--- src/rtl/control_pago_if.sv ---
// Payment sequencer handshake bundle: menu, coin, card-bank, dispenser and printer signals.
// master = vending top / peripherals side, slave = control_pago.
interface control_pago_if #(
    parameter int unsigned PRICE_W = 8
);
    logic               start;
    logic [PRICE_W-1:0] price;
    logic               efe;
    logic               tar;
    logic               coin_v;
    logic [PRICE_W-1:0] coin_val;
    logic               cancel;
    logic               auth_req;
    logic               auth_ack;
    logic               auth_ok;
    logic               chg_rdy;
    logic               chg_pulse;
    logic               rec_req;
    logic               rec_done;
    logic               menu_en;
    logic               busy;
    logic [PRICE_W-1:0] credit;
    logic               paid;
    logic               fail;

    modport master (
        output start, price, efe, tar, coin_v, coin_val, cancel,
               auth_ack, auth_ok, chg_rdy, rec_done,
        input  auth_req, chg_pulse, rec_req, menu_en, busy, credit, paid, fail
    );

    modport slave (
        input  start, price, efe, tar, coin_v, coin_val, cancel,
               auth_ack, auth_ok, chg_rdy, rec_done,
        output auth_req, chg_pulse, rec_req, menu_en, busy, credit, paid, fail
    );
endinterface

--- src/rtl/control_pago.sv ---
// Payment transaction sequencer: price latch, menu selection, cash/change/refund path,
// card authorisation with timeout, receipt handshake and a one-cycle paid/fail result.
module control_pago #(
    parameter int unsigned PRICE_W = 8,
    parameter int unsigned TIMEOUT = 200
) (
    input logic           clk,
    input logic           reset,
    control_pago_if.slave bus
);
    localparam int unsigned CNT_W = 8;
    localparam logic [CNT_W-1:0] CNT_LAST = CNT_W'(TIMEOUT - 1);

    localparam logic [3:0] S_IDLE     = 4'd0;
    localparam logic [3:0] S_WAIT_SEL = 4'd1;
    localparam logic [3:0] S_CASH     = 4'd2;
    localparam logic [3:0] S_CHANGE   = 4'd3;
    localparam logic [3:0] S_AUTH     = 4'd4;
    localparam logic [3:0] S_RECEIPT  = 4'd5;
    localparam logic [3:0] S_DONE     = 4'd6;
    localparam logic [3:0] S_REFUND   = 4'd7;
    localparam logic [3:0] S_ABORT    = 4'd8;

    logic [3:0]         state, state_nxt;
    logic [PRICE_W-1:0] prc, prc_nxt;
    logic [PRICE_W-1:0] rem, rem_nxt;
    logic [PRICE_W-1:0] credit_q, credit_nxt;
    logic [CNT_W-1:0]   cnt, cnt_nxt;

    logic [PRICE_W-1:0] coin_add;
    logic [PRICE_W:0]   sum;
    logic [PRICE_W-1:0] upd;
    logic               dispense;

    logic auth_req_q, rec_req_q, menu_en_q, busy_q, paid_q, fail_q;

    // Saturating credit update and dispenser strobe
    always_comb begin
        coin_add = bus.coin_v ? bus.coin_val : '0;
        sum      = {1'b0, credit_q} + {1'b0, coin_add};
        upd      = sum[PRICE_W] ? {PRICE_W{1'b1}} : sum[PRICE_W-1:0];
        dispense = ((state == S_CHANGE) || (state == S_REFUND)) && bus.chg_rdy && (rem != '0);
    end

    // Next-state and datapath decisions
    always_comb begin
        state_nxt  = state;
        prc_nxt    = prc;
        rem_nxt    = rem;
        credit_nxt = credit_q;
        cnt_nxt    = cnt;
        case (state)
            S_IDLE: begin
                if (bus.start) begin
                    prc_nxt    = bus.price;
                    credit_nxt = '0;
                    state_nxt  = S_WAIT_SEL;
                end
            end
            S_WAIT_SEL: begin
                if (bus.cancel) begin
                    state_nxt = S_ABORT;
                end else if (bus.efe) begin
                    state_nxt = S_CASH;
                end else if (bus.tar) begin
                    cnt_nxt   = '0;
                    state_nxt = S_AUTH;
                end
            end
            S_CASH: begin
                credit_nxt = upd;
                if (bus.cancel) begin
                    rem_nxt   = upd;
                    state_nxt = S_REFUND;
                end else if (upd >= prc) begin
                    rem_nxt   = upd - prc;
                    state_nxt = S_CHANGE;
                end
            end
            S_CHANGE, S_REFUND: begin
                if (rem == '0) begin
                    state_nxt = (state == S_CHANGE) ? S_RECEIPT : S_ABORT;
                end else if (dispense) begin
                    rem_nxt = rem - PRICE_W'(1);
                end
            end
            S_AUTH: begin
                cnt_nxt = cnt + CNT_W'(1);
                if (bus.cancel) begin
                    state_nxt = S_ABORT;
                end else if (bus.auth_ack) begin
                    state_nxt = bus.auth_ok ? S_RECEIPT : S_ABORT;
                end else if (cnt == CNT_LAST) begin
                    state_nxt = S_ABORT;
                end
            end
            S_RECEIPT: begin
                if (bus.rec_done) begin
                    state_nxt = S_DONE;
                end
            end
            S_DONE, S_ABORT: begin
                credit_nxt = '0;
                state_nxt  = S_IDLE;
            end
            default: state_nxt = S_IDLE;
        endcase
    end

    // State, datapath and output registers; outputs follow the state being entered
    always_ff @(posedge clk or negedge reset) begin
        if (!reset) begin
            state      <= S_IDLE;
            prc        <= '0;
            rem        <= '0;
            credit_q   <= '0;
            cnt        <= '0;
            auth_req_q <= 1'b0;
            rec_req_q  <= 1'b0;
            menu_en_q  <= 1'b0;
            busy_q     <= 1'b0;
            paid_q     <= 1'b0;
            fail_q     <= 1'b0;
        end else begin
            state      <= state_nxt;
            prc        <= prc_nxt;
            rem        <= rem_nxt;
            credit_q   <= credit_nxt;
            cnt        <= cnt_nxt;
            auth_req_q <= (state_nxt == S_AUTH);
            rec_req_q  <= (state_nxt == S_RECEIPT);
            menu_en_q  <= (state_nxt == S_WAIT_SEL);
            busy_q     <= (state_nxt != S_IDLE);
            paid_q     <= (state_nxt == S_DONE);
            fail_q     <= (state_nxt == S_ABORT);
        end
    end

    assign bus.chg_pulse = dispense;
    assign bus.auth_req  = auth_req_q;
    assign bus.rec_req   = rec_req_q;
    assign bus.menu_en   = menu_en_q;
    assign bus.busy      = busy_q;
    assign bus.credit    = credit_q;
    assign bus.paid      = paid_q;
    assign bus.fail      = fail_q;
endmodule

--- src/flat_wrapper.sv ---
// flat-port wrapper written by rule: the top's interface ports become plain ports
module control_pago_flat 
#(
    parameter int unsigned PRICE_W = 8,
    parameter int unsigned TIMEOUT = 200
)
  (clk, reset, bus_start, bus_price, bus_efe, bus_tar, bus_coin_v, bus_coin_val, bus_cancel, bus_auth_ack, bus_auth_ok, bus_chg_rdy, bus_rec_done, bus_auth_req, bus_chg_pulse, bus_rec_req, bus_menu_en, bus_busy, bus_credit, bus_paid, bus_fail);
  control_pago_if #(.PRICE_W(PRICE_W)) bus_i ();
  input logic clk;
  input logic reset;
  input wire logic [$bits(bus_i.start)-1:0] bus_start;
  input wire logic [$bits(bus_i.price)-1:0] bus_price;
  input wire logic [$bits(bus_i.efe)-1:0] bus_efe;
  input wire logic [$bits(bus_i.tar)-1:0] bus_tar;
  input wire logic [$bits(bus_i.coin_v)-1:0] bus_coin_v;
  input wire logic [$bits(bus_i.coin_val)-1:0] bus_coin_val;
  input wire logic [$bits(bus_i.cancel)-1:0] bus_cancel;
  input wire logic [$bits(bus_i.auth_ack)-1:0] bus_auth_ack;
  input wire logic [$bits(bus_i.auth_ok)-1:0] bus_auth_ok;
  input wire logic [$bits(bus_i.chg_rdy)-1:0] bus_chg_rdy;
  input wire logic [$bits(bus_i.rec_done)-1:0] bus_rec_done;
  output wire logic [$bits(bus_i.auth_req)-1:0] bus_auth_req;
  output wire logic [$bits(bus_i.chg_pulse)-1:0] bus_chg_pulse;
  output wire logic [$bits(bus_i.rec_req)-1:0] bus_rec_req;
  output wire logic [$bits(bus_i.menu_en)-1:0] bus_menu_en;
  output wire logic [$bits(bus_i.busy)-1:0] bus_busy;
  output wire logic [$bits(bus_i.credit)-1:0] bus_credit;
  output wire logic [$bits(bus_i.paid)-1:0] bus_paid;
  output wire logic [$bits(bus_i.fail)-1:0] bus_fail;
  assign bus_i.start = bus_start;
  assign bus_i.price = bus_price;
  assign bus_i.efe = bus_efe;
  assign bus_i.tar = bus_tar;
  assign bus_i.coin_v = bus_coin_v;
  assign bus_i.coin_val = bus_coin_val;
  assign bus_i.cancel = bus_cancel;
  assign bus_i.auth_ack = bus_auth_ack;
  assign bus_i.auth_ok = bus_auth_ok;
  assign bus_i.chg_rdy = bus_chg_rdy;
  assign bus_i.rec_done = bus_rec_done;
  assign bus_auth_req = bus_i.auth_req;
  assign bus_chg_pulse = bus_i.chg_pulse;
  assign bus_rec_req = bus_i.rec_req;
  assign bus_menu_en = bus_i.menu_en;
  assign bus_busy = bus_i.busy;
  assign bus_credit = bus_i.credit;
  assign bus_paid = bus_i.paid;
  assign bus_fail = bus_i.fail;
  control_pago #(.PRICE_W(PRICE_W), .TIMEOUT(TIMEOUT)) u_core (.clk(clk), .reset(reset), .bus(bus_i));
endmodule
--- config.mk ---
export PLATFORM = asap7
export DESIGN_NAME = control_pago_flat
export DESIGN_NICKNAME = d
export VERILOG_FILES = /design/src/rtl/control_pago_if.sv /design/src/rtl/control_pago.sv /design/src/flat_wrapper.sv
export SDC_FILE = /design/constraint.sdc
export NUM_CORES = 1
export LEC_CHECK = 0
export ABC_AREA = 1
export BUFFER_PORTS_ARGS = -buffer_cell BUFx2_ASAP7_75t_R
export CAP_MARGIN = 10
export CORE_MARGIN = 1.5
export CORE_UTILIZATION = 25
export CORNER = TC
export DETAILED_ROUTE_END_ITERATION = 10
export SYNTH_ARGS = -nofsm -noshare
export SYNTH_HDL_FRONTEND = slang
export SYNTH_SLANG_ARGS = --single-unit
--- constraint.sdc ---
# times in ps, capacitances in fF
create_clock -name clk -period 1560 [get_ports clk]
set_input_delay 0 -clock clk [delete_from_list [all_inputs] [get_ports clk]]
set_output_delay 0 -clock clk [all_outputs]
set_load 2 [all_outputs]
; ---- Word level (Yosys, flattened, before mapping)
; Index checks and enable logic that the tools add are counted.
[totals]
regBits = 42
inputBits = 27
wordCells = 80
[classes]
add_sub_neg = 4
n_lt_le_gt_ge = 1
eq_ne = 21
muxes = 27
reduce_logical = 16
[ops]
columns = cell, n
row1 = 8-bit 2-to-1 mux, 10
row2 = 4-bit 2-to-1 mux, 13
row3 = 8-bit one-hot mux with 2 select lines, 2
row4 = 4-bit by 3-bit equality test with 1-bit output (second input constant), 7
row5 = 4-bit one-hot mux with 6 select lines, 1
row6 = 8-bit one-hot mux with 3 select lines, 1
row7 = 2-bit inequality test (second input constant), 6
row8 = 8-bit by 8-bit adder with 9-bit output, 1
row9 = 8-bit by 1-bit adder with 8-bit output (second input constant), 1
row10 = 4-bit by 1-bit equality test with 1-bit output (second input constant), 2
row11 = 4-bit by 2-bit equality test with 1-bit output (second input constant), 2
row12 = 4-bit equality test (second input constant), 2
row13 = 8-bit equality test (second input constant), 1
row14 = 8-bit greater-or-equal comparator, 1
row15 = 8-bit logical NOT, 1
row16 = 4-bit AND reduction, 2
row17 = 8-bit nonzero test, 1
row18 = 8-bit by 1-bit subtractor with 8-bit output (second input constant), 1
row19 = 8-bit subtractor, 1
row20 = 4-bit logical NOT, 1
row21 = 2-bit AND reduction, 2
row22 = 2-bit nonzero test, 2
row23 = 4-bit nonzero test, 1
row24 = 2-bit OR reduction, 2
row25 = other kinds (4), 5

; ---- Longest topological paths before layout
; Gate-level depths: netlist (run 1).
[depth]
depth_word = 8
ltp_mapped = 25
ltp_nobuf = 23

; ---- Worst setup path before layout (run 1)
; OpenSTA, ideal clock, no wires.
[synth_timing]
path_type = flip-flop to flip-flop
startpoint = register u_core.credit_q[0], in the netlist u_core.bus.credit[0]
endpoint = register u_core.rem[3]
arrival_time_ps = 551.2
setup_slack_ps = 980.1
path_stages_with_launch = 23
n_path_buf = 1
path_cell_list = DFFASRHQNx1 -> OR2x2 -> FAx1 -> INVx1 -> NAND2x1 -> OAI21x1 -> AOI21x1 -> NAND2x1 -> AOI21x1 -> NOR2x1 -> INVx1 -> NOR2x1 -> FAx1 -> AND2x2 -> INVx1 -> AOI21x1 -> OAI21x1 -> OAI21x1 -> AOI21x1 -> AOI21x1 -> BUFx6f -> NAND2x1 -> OAI21x1
[synth_via]
elab_chain_cells = 6
[synth_rtl]
columns = element, line_no
row1 = start: declaration, control_pago.sv:27  ; logic [PRICE_W-1:0] credit_q, credit_nxt;
row2 = start signal: assignment, control_pago.sv:128  ; credit_q <= credit_nxt;
row3 = 8-bit by 8-bit adder with 9-bit output *, control_pago.sv:40  ; sum = {1'b0, credit_q} + {1'b0, coin_add};
row4 = 8-bit 2-to-1 mux *, control_pago.sv:41  ; upd = sum[PRICE_W] ? {PRICE_W{1'b1}} : sum[PRICE_W-1:0];
row5 = 8-bit subtractor, control_pago.sv:76  ; rem_nxt = upd - prc;
row6 = 8-bit 2-to-1 mux, control_pago.sv:75  ; end else if (upd >= prc) begin
row7 = 8-bit 2-to-1 mux, control_pago.sv:72  ; if (bus.cancel) begin
row8 = 8-bit one-hot mux with 2 select lines, control_pago.sv:52  ; case (state)
row9 = end signal: assignment, control_pago.sv:127  ; rem <= rem_nxt;
row10 = end: declaration, control_pago.sv:26  ; logic [PRICE_W-1:0] rem, rem_nxt;
; Mark *: on every way between the ends. The rest lies on a longest branch, timed or not. The select of a mux whose other input is x is not followed.
; A chain may end at the register's enable or synchronous reset.

; ---- Worst setup path after layout (run 1)
[layout_timing]
startpoint = register u_core.credit_q[0], in the netlist u_core.bus.credit[0]
endpoint = register u_core.rem[7]
; The elaborated chain is that of the path after synthesis.

==> results by group, run 1 <==
Final layout
  – Area grow syn2layout: 20.2%
  – Finished Cell Area: 60.2 um^2
  – Layout Nets: about 550
  – Fraction of layout cells with a size suffix above 1: 0.300
  – Antenna Cells: 0

Worst setup path
  – Required @ worst endpoint: 1600 ps
  – R2R cell count: 21
  – Startpoint Class: register
  – CP max FO: 10
  – Top cell by count, worst path: AOI21x1
  – Slowest-stage cell, CP: DFFASRHQNx1
  – RR Endpoint: u_core.rem[7]
  – R2r setup slk: 927 ps
  – Crit path from: u_core.bus.credit[0]
  – Crit-path cells: OR2x2 > FAx1 > INVx1 > NAND2x1 > OAI21x1 > AOI21x1 > NAND2x1 > AOI21x1 > NOR2x1 > INVx1 > NOR2x1 > FAx1 > AND2x2 > INVx1 > AOI21x1 > OAI21x1 > OAI21x1 > AOI21x1 > AOI21x1 > NAND2x1 > OAI21x1
  – CP Buf/Inv Count: 3
  – Crit path largest cell delay: 70 ps
  – Arrival @ worst endpoint: 673 ps
  – Crit Path Class: register to register
  – FF-to-FF Start: u_core.bus.credit[0]
  – Critical path capture point: u_core.rem[7]
  – Crit-path leading delay family: compound AO/OA/AOI/OAI gates
  – Worst path depth: 21
  – Worst setup EP type: register

Logic synthesis
  – Compound-cell area share of the yosys netlist: 0.251
  – Flops & latches, synth: 41
  – Post-synthesis simple-gate area fraction: 0.284
  – Xor/xnor share of the synthesized area: 0.0419
  – Yosys Warn Count: 1
  – Largest family of logic cells by synthesized area: simple AND/OR/NAND/NOR gates
  – Adder-cell share of the synthesized area: 0.0189
  – Top post-synthesis cells by area: DFFASRHQNx1, NAND2x1, OAI21x1
  – Cell variety after synth: 35
  – Yosys top cell area share: 0.310
  – Post-synthesis sequential area ratio: 0.310
  – Synth area leader: DFFASRHQNx1
  – Avg Cell Area, Syn: 0.123 um^2
  – Post-synth design cell area: between 50 and 60 um^2
  – Mapped Cells: a little over 400

STA
  – Worst relative slew slack: 0.343
  – Worst Tran Pin Value: 210 ps
  – Skew final: 3.45 ps
  – Final TNS setup: 0 ps
  – Fmax: 1580 MHz
  – RSZ-0062 raised after global routing: false
  – Setup violators final: 0
  – Fin crit share: 0.406
  – Final Hold Viols: 0
  – Period minus WS final: 633 ps
  – Max-slew violation total from the final report: 0

Place
  – IO Port Bufs: 41
  – RePlAce Congestion: 0.536
  – DP Wirelength: 879 um
  – Placed cell area: 56.7 um^2

Clocking
  – Clk Latency, worst-skew pair: about 58 ps
  – Max Root-Sink Buffers: 2
  – Root Buffer: BUFx4
  – CTS clk-pin slew, worst paths: 25 ps
  – CTS tree: done
  – Clock sinks: 41
  – H-tree depth: 2
  – Num CTS Buffers: 5

Die
  – Starting Density: 0.258
  – Die Ht: 17.2 um
  – IO Pins: 42
  – FP Rows: 51
  – Die area: 294 um^2
  – Die width: 17.2 um
  – Core footprint: between 150 and 200 um^2

Run
  – Max Cap Viol: 0

Route
  – Vias/cell: roughly 6.0
  – DRC violations left: 0
  – Post-route ant nets: 0
  – Vias post-DR: 3756
  – 1st-iter DRT viols: 69
  – Routed wire per std cell: about 1.7 um
  – Detailed-router iteration count before antenna repair: 3
  – Routed wire length: 1.08 mm

Power and ir drop
  – Worst IR Drop VDD: 0.635 mV
  – Power per cell area: between 3000 and 4000 nW/um^2
  – Lkg Pwr: 41.2 nW

GRT
  – First-pass GRT wire length: 1.78 mm
  – Global route total overflow: 0
  – Vias in the first global route: 3661
  – Largest net degree at the start of global routing: 42
  – Tot GR Track Use: 0.0454

Hold path
  – Hold crit path type: input pin to register

Run status
  – Status: finished, final reports clean
-- Yosys cell counts (all sizes together) --
library cell,count
AND3,19
OR3,5
AO22,9
OR4,2
DFFASRHQN,41
FA,4
BUF,11
OR5,1
INV,77
AOI211,1
OR2,2
NOR2,35
NOR3,3
XOR2,11
OA211,2
MAJ,1
OAI21,28
AO21,31
NAND2,48
TIEHI,1
AND2,21
AO32,3
AOI21,27
NAND3,8
OA21,15
XNOR2,2
-- per-layer routing --
metal | global-route usage | up-vias | wire (um)
M1 | - | 1490 | -
M2 | 0.101 | 2084 | 431
M3 | 0.0956 | 151 | 554
M4 | 0.0111 | 31 | 64
M5 | 0.0113 | 0 | 24
M6 | 0 | 0 | 0
M7 | 0 | - | 0
-- worst min-delay path, delay by kind of cell --
| family | cells | cell delay, ps |
|---|---|---|
| AOI/OAI and AO/OA | 2 | 33 |
| buffers and inverters | 3 | 49 |
-- worst min-delay path by stage --
stage                 start  slack (ps)  cells past startpoint                   to
2_1_floorplan         reset         -21                      0  u_core.bus.auth_req
3_3_place_gp   bus_price[0]          29                      2        u_core.prc[0]
3_5_place_dp   bus_price[2]          28                      2        u_core.prc[2]
4_1_cts             bus_tar           4                      5        u_core.cnt[6]
5_1_grt             bus_tar           6                      5        u_core.cnt[6]
6_report            bus_tar           8                      5        u_core.cnt[6]
-- what timing repair did --
item,CTS,global route
hold buffers,37,1
endpoints found under the hold margin,60,2
gates resized for setup,0,0
setup buffers,0,0
-- metrics by stage --
stage / setup slack, ps / instances / hold WS, ps / utilization / power (mW)
finish: 927 / 626 / 8.22 / 0.310 / 0.220
global route: 894 / 626 / 6.31 / 0.310 / 0.231
CTS: 926 / 625 / 4.06 / 0.310 / 0.221
detailed placement: 915 / 580 / 28.3 / 0.292 / 0.199
global placement: 927 / 580 / 28.6 / 0.292 / 0.197
floorplan: 980 / 448 / -21.2 / - / 0.183
-- flip-flops by register name, summed over array words and instances, names as in the netlist, 3 cells and up --
name               flops
u_core.cnt             8
u_core.state           3
u_core.rem             8
u_core.bus.credit      8
u_core.prc             8
-- power breakdown --
| group | leakage [nW] | switching (mW) | total, mW | internal, mW |
|---|---|---|---|---|
| Sequential | 6.63 | 0.0124 | 0.0578 | 0.0453 |
| Combinational | 33.7 | 0.0826 | 0.144 | 0.0615 |
| Clock | 0.870 | 0.0108 | 0.0179 | 0.00706 |
-- logic make-up after synthesis --
| group | count (synthesis) |
|---|---|
| XOR/XNOR | 13 |
| AO/OA/AOI/OAI | 116 |
| flip-flops | 41 |
| adder cells (fa/ha/maj) | 5 |
| other | 1 |
| buffers and inverters | 88 |
| AND/OR/NAND/NOR | 144 |
-- area by class of cell --
| type | instances | area (um^2) |
|---|---|---|
| fillers | 934 | 134 |
| multi-input cells | 278 | 29.9 |
| flip-flops and latches | 41 | 15.5 |
| repair buffers | 79 | 5.76 |
| inverters | 77 | 3.50 |
| well taps | 102 | 2.97 |
| tie cells | 41 | 1.79 |
| clock buffers | 6 | 0.583 |
| clock inverters | 2 | 0.175 |
-- cell usage in the layout, fill, tap and decap left out, types with 4 or more instances in the layout --
cell,Yosys,layout
NAND2x1,40,40
BUFx2,8,80
XOR2x2,11,11
TIEHIx1,1,41
NAND3x1,7,7
OA21x2,15,15
BUFx4,0,5
NAND2x2,8,8
INVx1,72,72
OAI21x1,28,28
AO22x1,9,9
FAx1,4,4
AND3x1,19,19
AO21x1,31,31
AOI21x1,27,27
NOR2x1,32,32
AND2x2,21,21
OR3x1,5,5
DFFASRHQNx1,41,41
Note: power is estimated with default switching activity, not from simulation.
==> run 2, diff against run 1 <==
==> constraint.sdc (replaced) <==
# times in ps, capacitances in fF
create_clock -name clk -period 570 [get_ports clk]
set_input_delay 0 -clock clk [delete_from_list [all_inputs] [get_ports clk]]
set_output_delay 0 -clock clk [all_outputs]
set_load 2 [all_outputs]
==> results by group, run 2 (synthesis results as in run 1) <==
Final layout
  – Layout Nets: 558
  – Most frequent cells in the layout: BUFx2, INVx1, DFFASRHQNx1, TIEHIx1, NAND2x1
  – Most common cell after layout, fill and taps aside: BUFx2
  – Fill count: 896
  – Antenna Cells: 0
  – Area grow syn2layout: 21.5%
  – Sequential cell area: approximately 16 um^2
  – Fin cells: 630
  – Fraction of layout cells with a size suffix above 1: 0.311
  – Multi-input logic area: 30.0 um^2

STA
  – Max-slew violation total from the final report: 0
  – Worst Tran Pin Value: 186 ps
  – Period minus WS final: 543 ps
  – Fmax: 1840 MHz
  – Setup violators final: 0
  – Worst relative slew slack: 0.420
  – Min Hold Slack: 1.22 ps
  – Fin crit share: 0.952
  – Skew final: 3.96 ps
  – Final Hold Viols: 0
  – RSZ-0062 raised after global routing: false

Route
  – 1st-iter DRT viols: 39
  – M3 WL: 544 um
  – Wl on M2: 424 um
  – Detailed-router iteration count before antenna repair: 3
  – Top sig layer: M5
  – M4 wire length: roughly 73 um
  – Vias post-DR: between 3000 and 4000
  – Routed wire length: 1.07 mm
  – Vias/cell: roughly 6.1
  – DRC violations left: 0
  – Post-route ant nets: 0
  – Routed wire per std cell: 1.70 um

Clocking
  – H-tree depth: 2
  – CTS tree: done
  – Root Buffer: BUFx4
  – Max Root-Sink Buffers: 2
  – Clk Latency, worst-skew pair: 58 ps
  – Clock sinks: 41
  – CTS clk-pin slew, worst paths: 26 ps
  – Num CTS Buffers: 5

Die
  – Die Ht: ~17 um
  – Die width: 17.2 um
  – FP Rows: 51
  – Core footprint: 194 um^2
  – IO Pins: 42
  – Die area: 294 um^2
  – Starting Density: 0.258

Power and ir drop
  – Switching power: between 0.2 and 0.3 mW
  – Combinational share of power: 0.654
  – Power share of the sequential group: 0.258
  – Clock power share: 0.089
  – Pint: 0.321 mW
  – Lkg Pwr: 42.4 nW
  – Sw frac: 0.477
  – Worst IR Drop VDD: 2.02 mV
  – Power per cell area: 10100 nW/um^2

Worst setup path
  – Worst setup EP type: register
  – FF-to-FF Start: u_core.bus.credit[0]
  – RR Endpoint: u_core.bus.busy
  – Crit Path Class: register to register
  – CP max FO: 3
  – Required @ worst endpoint: 612 ps
  – R2r setup slk: ~27 ps
  – R2R cell count: 22
  – Startpoint Class: register
  – Arrival @ worst endpoint: 584 ps

Run status
  – Status: finished, final reports clean

GRT
  – Tot GR Track Use: 0.0451
  – Global route total overflow: 0
  – Largest net degree at the start of global routing: 42
  – First-pass GRT wire length: between 1.5 and 2 mm
  – Vias in the first global route: 3720

Run
  – Max Cap Viol: 0

Hold path
  – Hold Crit Endpoint: u_core.bus.paid
  – Hold crit path type: input pin to register
  – WHS Path Cells: 5
  – Hold Crit Start: bus_rec_done

Place
  – RePlAce Congestion: 0.539
  – Placed cell count: 585
  – IO Port Bufs: a little over 40
  – DP Wirelength: 875 um
==> run 2: worst max path at each step <==
stage                     depth (start not counted)         endpoint            startpoint
final                                            22  u_core.bus.busy  u_core.bus.credit[0]
after global routing                             22  u_core.bus.busy  u_core.bus.credit[0]
after CTS                                        21    u_core.rem[3]  u_core.bus.credit[0]
after detailed placement                         21    u_core.rem[3]  u_core.bus.credit[0]
after global placement                           21    u_core.rem[3]  u_core.bus.credit[0]
after floorplan                                  22  u_core.bus.busy  u_core.bus.credit[0]
==> run 2: final cells by class <==
class / instances / share of cell area
inverter: 77 / 0.0577
clock inverter: 2 / 0.00240
sequential: 41 / 0.255
timing repair buffer: 83 / 0.102
clock buffer: 6 / 0.0117
multi-input combinational: 278 / 0.493
tap: 102 / 0.0489
tie: 41 / 0.0295
==> run 2: worst max-delay path: stages, from the launching register on <==
cell,delay (ps)
DFFASRHQNx1,72
OR2x2,31
FAx1,26
INVx1,22
NAND2x1,18
OAI21x1,15
AOI21x1,22
NAND2x1,14
AOI21x1,22
NOR2x1,19
INVx1,16
NOR2x1,15
FAx1,47
NOR2x1,30
INVx1,18
OAI21x1,14
AOI21x1,16
AOI21x1,17
OAI21x1,21
OAI21x1,17
NAND2x2,22
INVx3,17
NAND2x2,14
==> run 2: power by group through the flow <==
stage          clock network, mW  logic (mW)  registers, mW
2_1_floorplan                  0       0.348          0.156
3_3_place_gp                   0       0.385          0.160
3_5_place_dp                   0       0.389          0.161
4_1_cts                   0.0560       0.401          0.158
5_1_grt                   0.0582       0.424          0.161
6_report                  0.0544       0.402          0.158
==> run 2: stage by stage <==
stage	power (mW)	cell area (um^2)	utilization	TNS (ps)	setup WS (ps)
2_1_floorplan	0.504	52.0	-	-76.3	-9.34
3_3_place_gp	0.545	57.2	0.295	0	28.2
3_5_place_dp	0.550	57.2	0.295	0	11.5
4_1_cts	0.615	60.7	0.313	0	15.0
5_1_grt	0.643	60.9	0.314	0	1.39
6_report	0.614	60.9	0.314	0	27.3
==> run 2: per-layer routing <==
| layer | track usage | up-vias |
|---|---|---|
| M5 | 0.0127 | 0 |
| M4 | 0.00954 | 39 |
| M1 | - | 1497 |
| M7 | 0 | - |
| M3 | 0.0916 | 173 |
| M2 | 0.104 | 2121 |
| M6 | 0 | 0 |
==> run 2: timing repair <==
item,in CTS,in global routing
endpoints found under the setup margin,0,6
hold buffers,36,0
setup buffers,0,1
gates resized for setup,0,0
hold endpoints to repair,60,0
==> run 3, diff against run 2 <==
--- a/config.mk
+++ b/config.mk
@@ -5,7 +5,6 @@
 export SDC_FILE = /design/constraint.sdc
 export NUM_CORES = 1
 export LEC_CHECK = 0
-export ABC_AREA = 1
 export BUFFER_PORTS_ARGS = -buffer_cell BUFx2_ASAP7_75t_R
 export CAP_MARGIN = 10
 export CORE_MARGIN = 1.5
==> results by group, run 3 <==
Run status
  – Status: finished, violations left
  – Failing checks: setup timing

Logic synthesis
  – Yosys Warn Count: 1
  – Most used flip-flop cell after synthesis: DFFASRHQNx1
  – Most frequent cell after synthesis: DFFASRHQNx1
  – Post-synth design cell area: 48.2 um^2
  – Flops & latches, synth: 41
  – Xor/xnor share of the synthesized area: 0.0536
  – Post-synthesis sequential area ratio: 0.323
  – Top cells by count, synth: DFFASRHQNx1, INVx1, AO21x1
  – Adder-cell share of the synthesized area: 0.0306
  – Avg Cell Area, Syn: around 0.13 um^2
  – Yosys top cell area share: 0.323
  – Mapped Cells: 376
  – Compound-cell area share of the yosys netlist: 0.246
  – Cell variety after synth: 41
  – Post-synthesis simple-gate area fraction: 0.272
  – Synth area leader: DFFASRHQNx1
  – Top post-synthesis cells by area: DFFASRHQNx1, AO21x1, AND3x1
  – Asr flop ratio synth: 1.00
  – Largest family of logic cells by synthesized area: simple AND/OR/NAND/NOR gates

Final layout
  – Layout Nets: around 570
  – Core Util, Final: 0.334
  – Antenna Cells: 0
  – Area grow syn2layout: 29.2%
  – Fraction of layout cells with a size suffix above 1: 0.441
  – Fin cells: 635
  – Most frequent cells in the layout: BUFx2, BUFx3, DFFASRHQNx1, TIEHIx1, INVx1
  – Fill count: 929
  – Most common cell after layout, fill and taps aside: BUFx2

Hold path
  – WHS Path Cells: 4
  – Hold Crit Start: bus_chg_rdy
  – Hold crit path type: input pin to register
  – Hold Crit Endpoint: u_core.rem[0]

STA
  – Setup violators final: 9
  – Max-slew violation total from the final report: 0
  – Worst Tran Pin Value: 184 ps
  – Fmax: between 1000 and 1500 MHz
  – Fin crit share: 1.18
  – Worst relative slew slack: 0.427
  – Period minus WS final: approximately 670 ps
  – RSZ-0062 raised after global routing: true
  – Skew final: between 3 and 4 ps
  – Worst setup margin: -102 ps
  – Final TNS setup: -837 ps
  – Min Hold Slack: 1.18 ps
  – Final Hold Viols: 0

Worst setup path
  – R2R cell count: 20
  – Crit Path Class: register to register
  – Arrival @ worst endpoint: 711 ps
  – Crit-path cells: INVx2 > NAND3x1 > FAx1 > AND2x2 > MAJx2 > AO32x2 > OA211x2 > OR2x6 > AO21x1 > NOR2x1 > FAx1 > MAJx2 > MAJx2 > AO21x2 > OA211x2 > OR4x1 > OR4x1 > BUFx3 > AND3x1 > OAI22x1
  – RR Endpoint: u_core.rem[5]
  – FF-to-FF Start: u_core.bus.credit[0]
  – Top cell by count, worst path: MAJx2
  – Worst setup EP type: register
  – R2r setup slk: -102 ps
  – CP max FO: 7
  – Slowest-stage cell, CP: DFFASRHQNx1
  – Crit path largest cell delay: 66 ps
  – Required @ worst endpoint: between 600 and 700 ps
  – Startpoint Class: register

GRT
  – First-pass GRT wire length: around 1.8 mm
  – Tot GR Track Use: 0.0472
  – Global route total overflow: 0
  – Largest net degree at the start of global routing: 42
  – Vias in the first global route: between 3000 and 4000

Clocking
  – Num CTS Buffers: 5
  – Clk Latency, worst-skew pair: between 50 and 60 ps
  – Root Buffer: BUFx4
  – Max Root-Sink Buffers: 2
  – CTS tree: done
  – CTS clk-pin slew, worst paths: between 20 and 30 ps
  – Clock sinks: 41
  – H-tree depth: 2

Power and ir drop
  – Power per cell area: ~12000 nW/um^2
  – Worst IR Drop VDD: 2.50 mV
  – Lkg Pwr: 49.3 nW

Place
  – IO Port Bufs: 41
  – Post-place setup slack: -104 ps
  – DP Wirelength: 872 um
  – Placed cell count: 583
  – RePlAce Congestion: between 0.5 and 0.6

Die
  – Die width: approximately 17 um
  – IO Pins: 42
  – FP Rows: 50
  – Starting Density: 0.258
  – Die Ht: 16.9 um
  – Core footprint: roughly 190 um^2
  – Die area: 285 um^2

Route
  – 1st-iter DRT viols: 56
  – DRC violations left: 0
  – Routed wire per std cell: 1.74 um
  – Vias/cell: roughly 6.3
  – Vias post-DR: 4032
  – Detailed-router iteration count before antenna repair: 3
  – Post-route ant nets: 0
  – Routed wire length: 1.11 mm

Run
  – Max Cap Viol: 0
==> run 3: repair_timing <==
| action | CTS | global route |
|---|---|---|
| hold buffers | 37 | 0 |
| setup endpoints to repair | 9 | 9 |
| setup buffers | 3 | 4 |
| pin swaps | 6 | 1 |
| gates resized for setup | 1 | 1 |
| hold endpoints to repair | 55 | 0 |
==> run 3: worst max path at each step <==
stage / startpoint / endpoint
global placement: u_core.bus.credit[0] / u_core.rem[5]
floorplan: u_core.bus.credit[0] / u_core.rem[7]
CTS: u_core.bus.credit[0] / u_core.rem[7]
detailed placement: u_core.bus.credit[0] / u_core.rem[5]
finish: u_core.bus.credit[0] / u_core.rem[5]
global route: u_core.bus.credit[0] / u_core.rem[5]
==> run 3: kinds of logic after synthesis <==
kind of cell / count (synthesis)
other: 1
flip-flops: 41
AND/OR/NAND/NOR: 142
adder cells (fa/ha/maj): 9
XOR/XNOR: 16
AO/OA/AOI/OAI: 106
buffers and inverters: 61
==> run 3: power breakdown <==
| part | switching (mW) | internal (mW) | total, mW |
|---|---|---|---|
| clock | 0.0301 | 0.0233 | 0.0534 |
| sequential | 0.0392 | 0.117 | 0.157 |
| combinational | 0.231 | 0.275 | 0.506 |
| total | 0.301 | 0.416 | 0.716 |
==> run 3: per-stage QoR <==
stage,total power [mW],instance area (um^2)
floorplan,0.532,49.9
global placement,0.626,58.1
detailed placement,0.632,58.1
CTS,0.707,61.9
global route,0.747,62.2
finish,0.716,62.2
==> run 3: worst max-delay path, delay by kind of cell, from the launching register on <==
family	cells	cell delay, ps
compound gates	6	179
simple gates	7	203
buf+inv	2	44
fa+ha+maj	5	156
flops	1	66
==> run 3: final cells by class <==
class,instances,area [um^2],share of cell area
Clock buffer,6,0.685,0.0110
Tie cell,41,1.79,0.0288
Inverter,44,2.07,0.0333
Timing Repair Buffer,128,10.1,0.162
Multi-Input combinational cell,273,29.0,0.466
Tap cell,100,2.92,0.0468
Sequential cell,41,15.5,0.250
Clock inverter,2,0.160,0.00258
==> run 3: routing by layer <==
metal	global-route usage	wire length (um)	vias to the layer above
M1	-	-	1584
M2	0.104	430	2233
M3	0.100	571	177
M4	0.00948	65	38
M5	0.0139	41	0
M6	0	0	0
M7	0	0	-
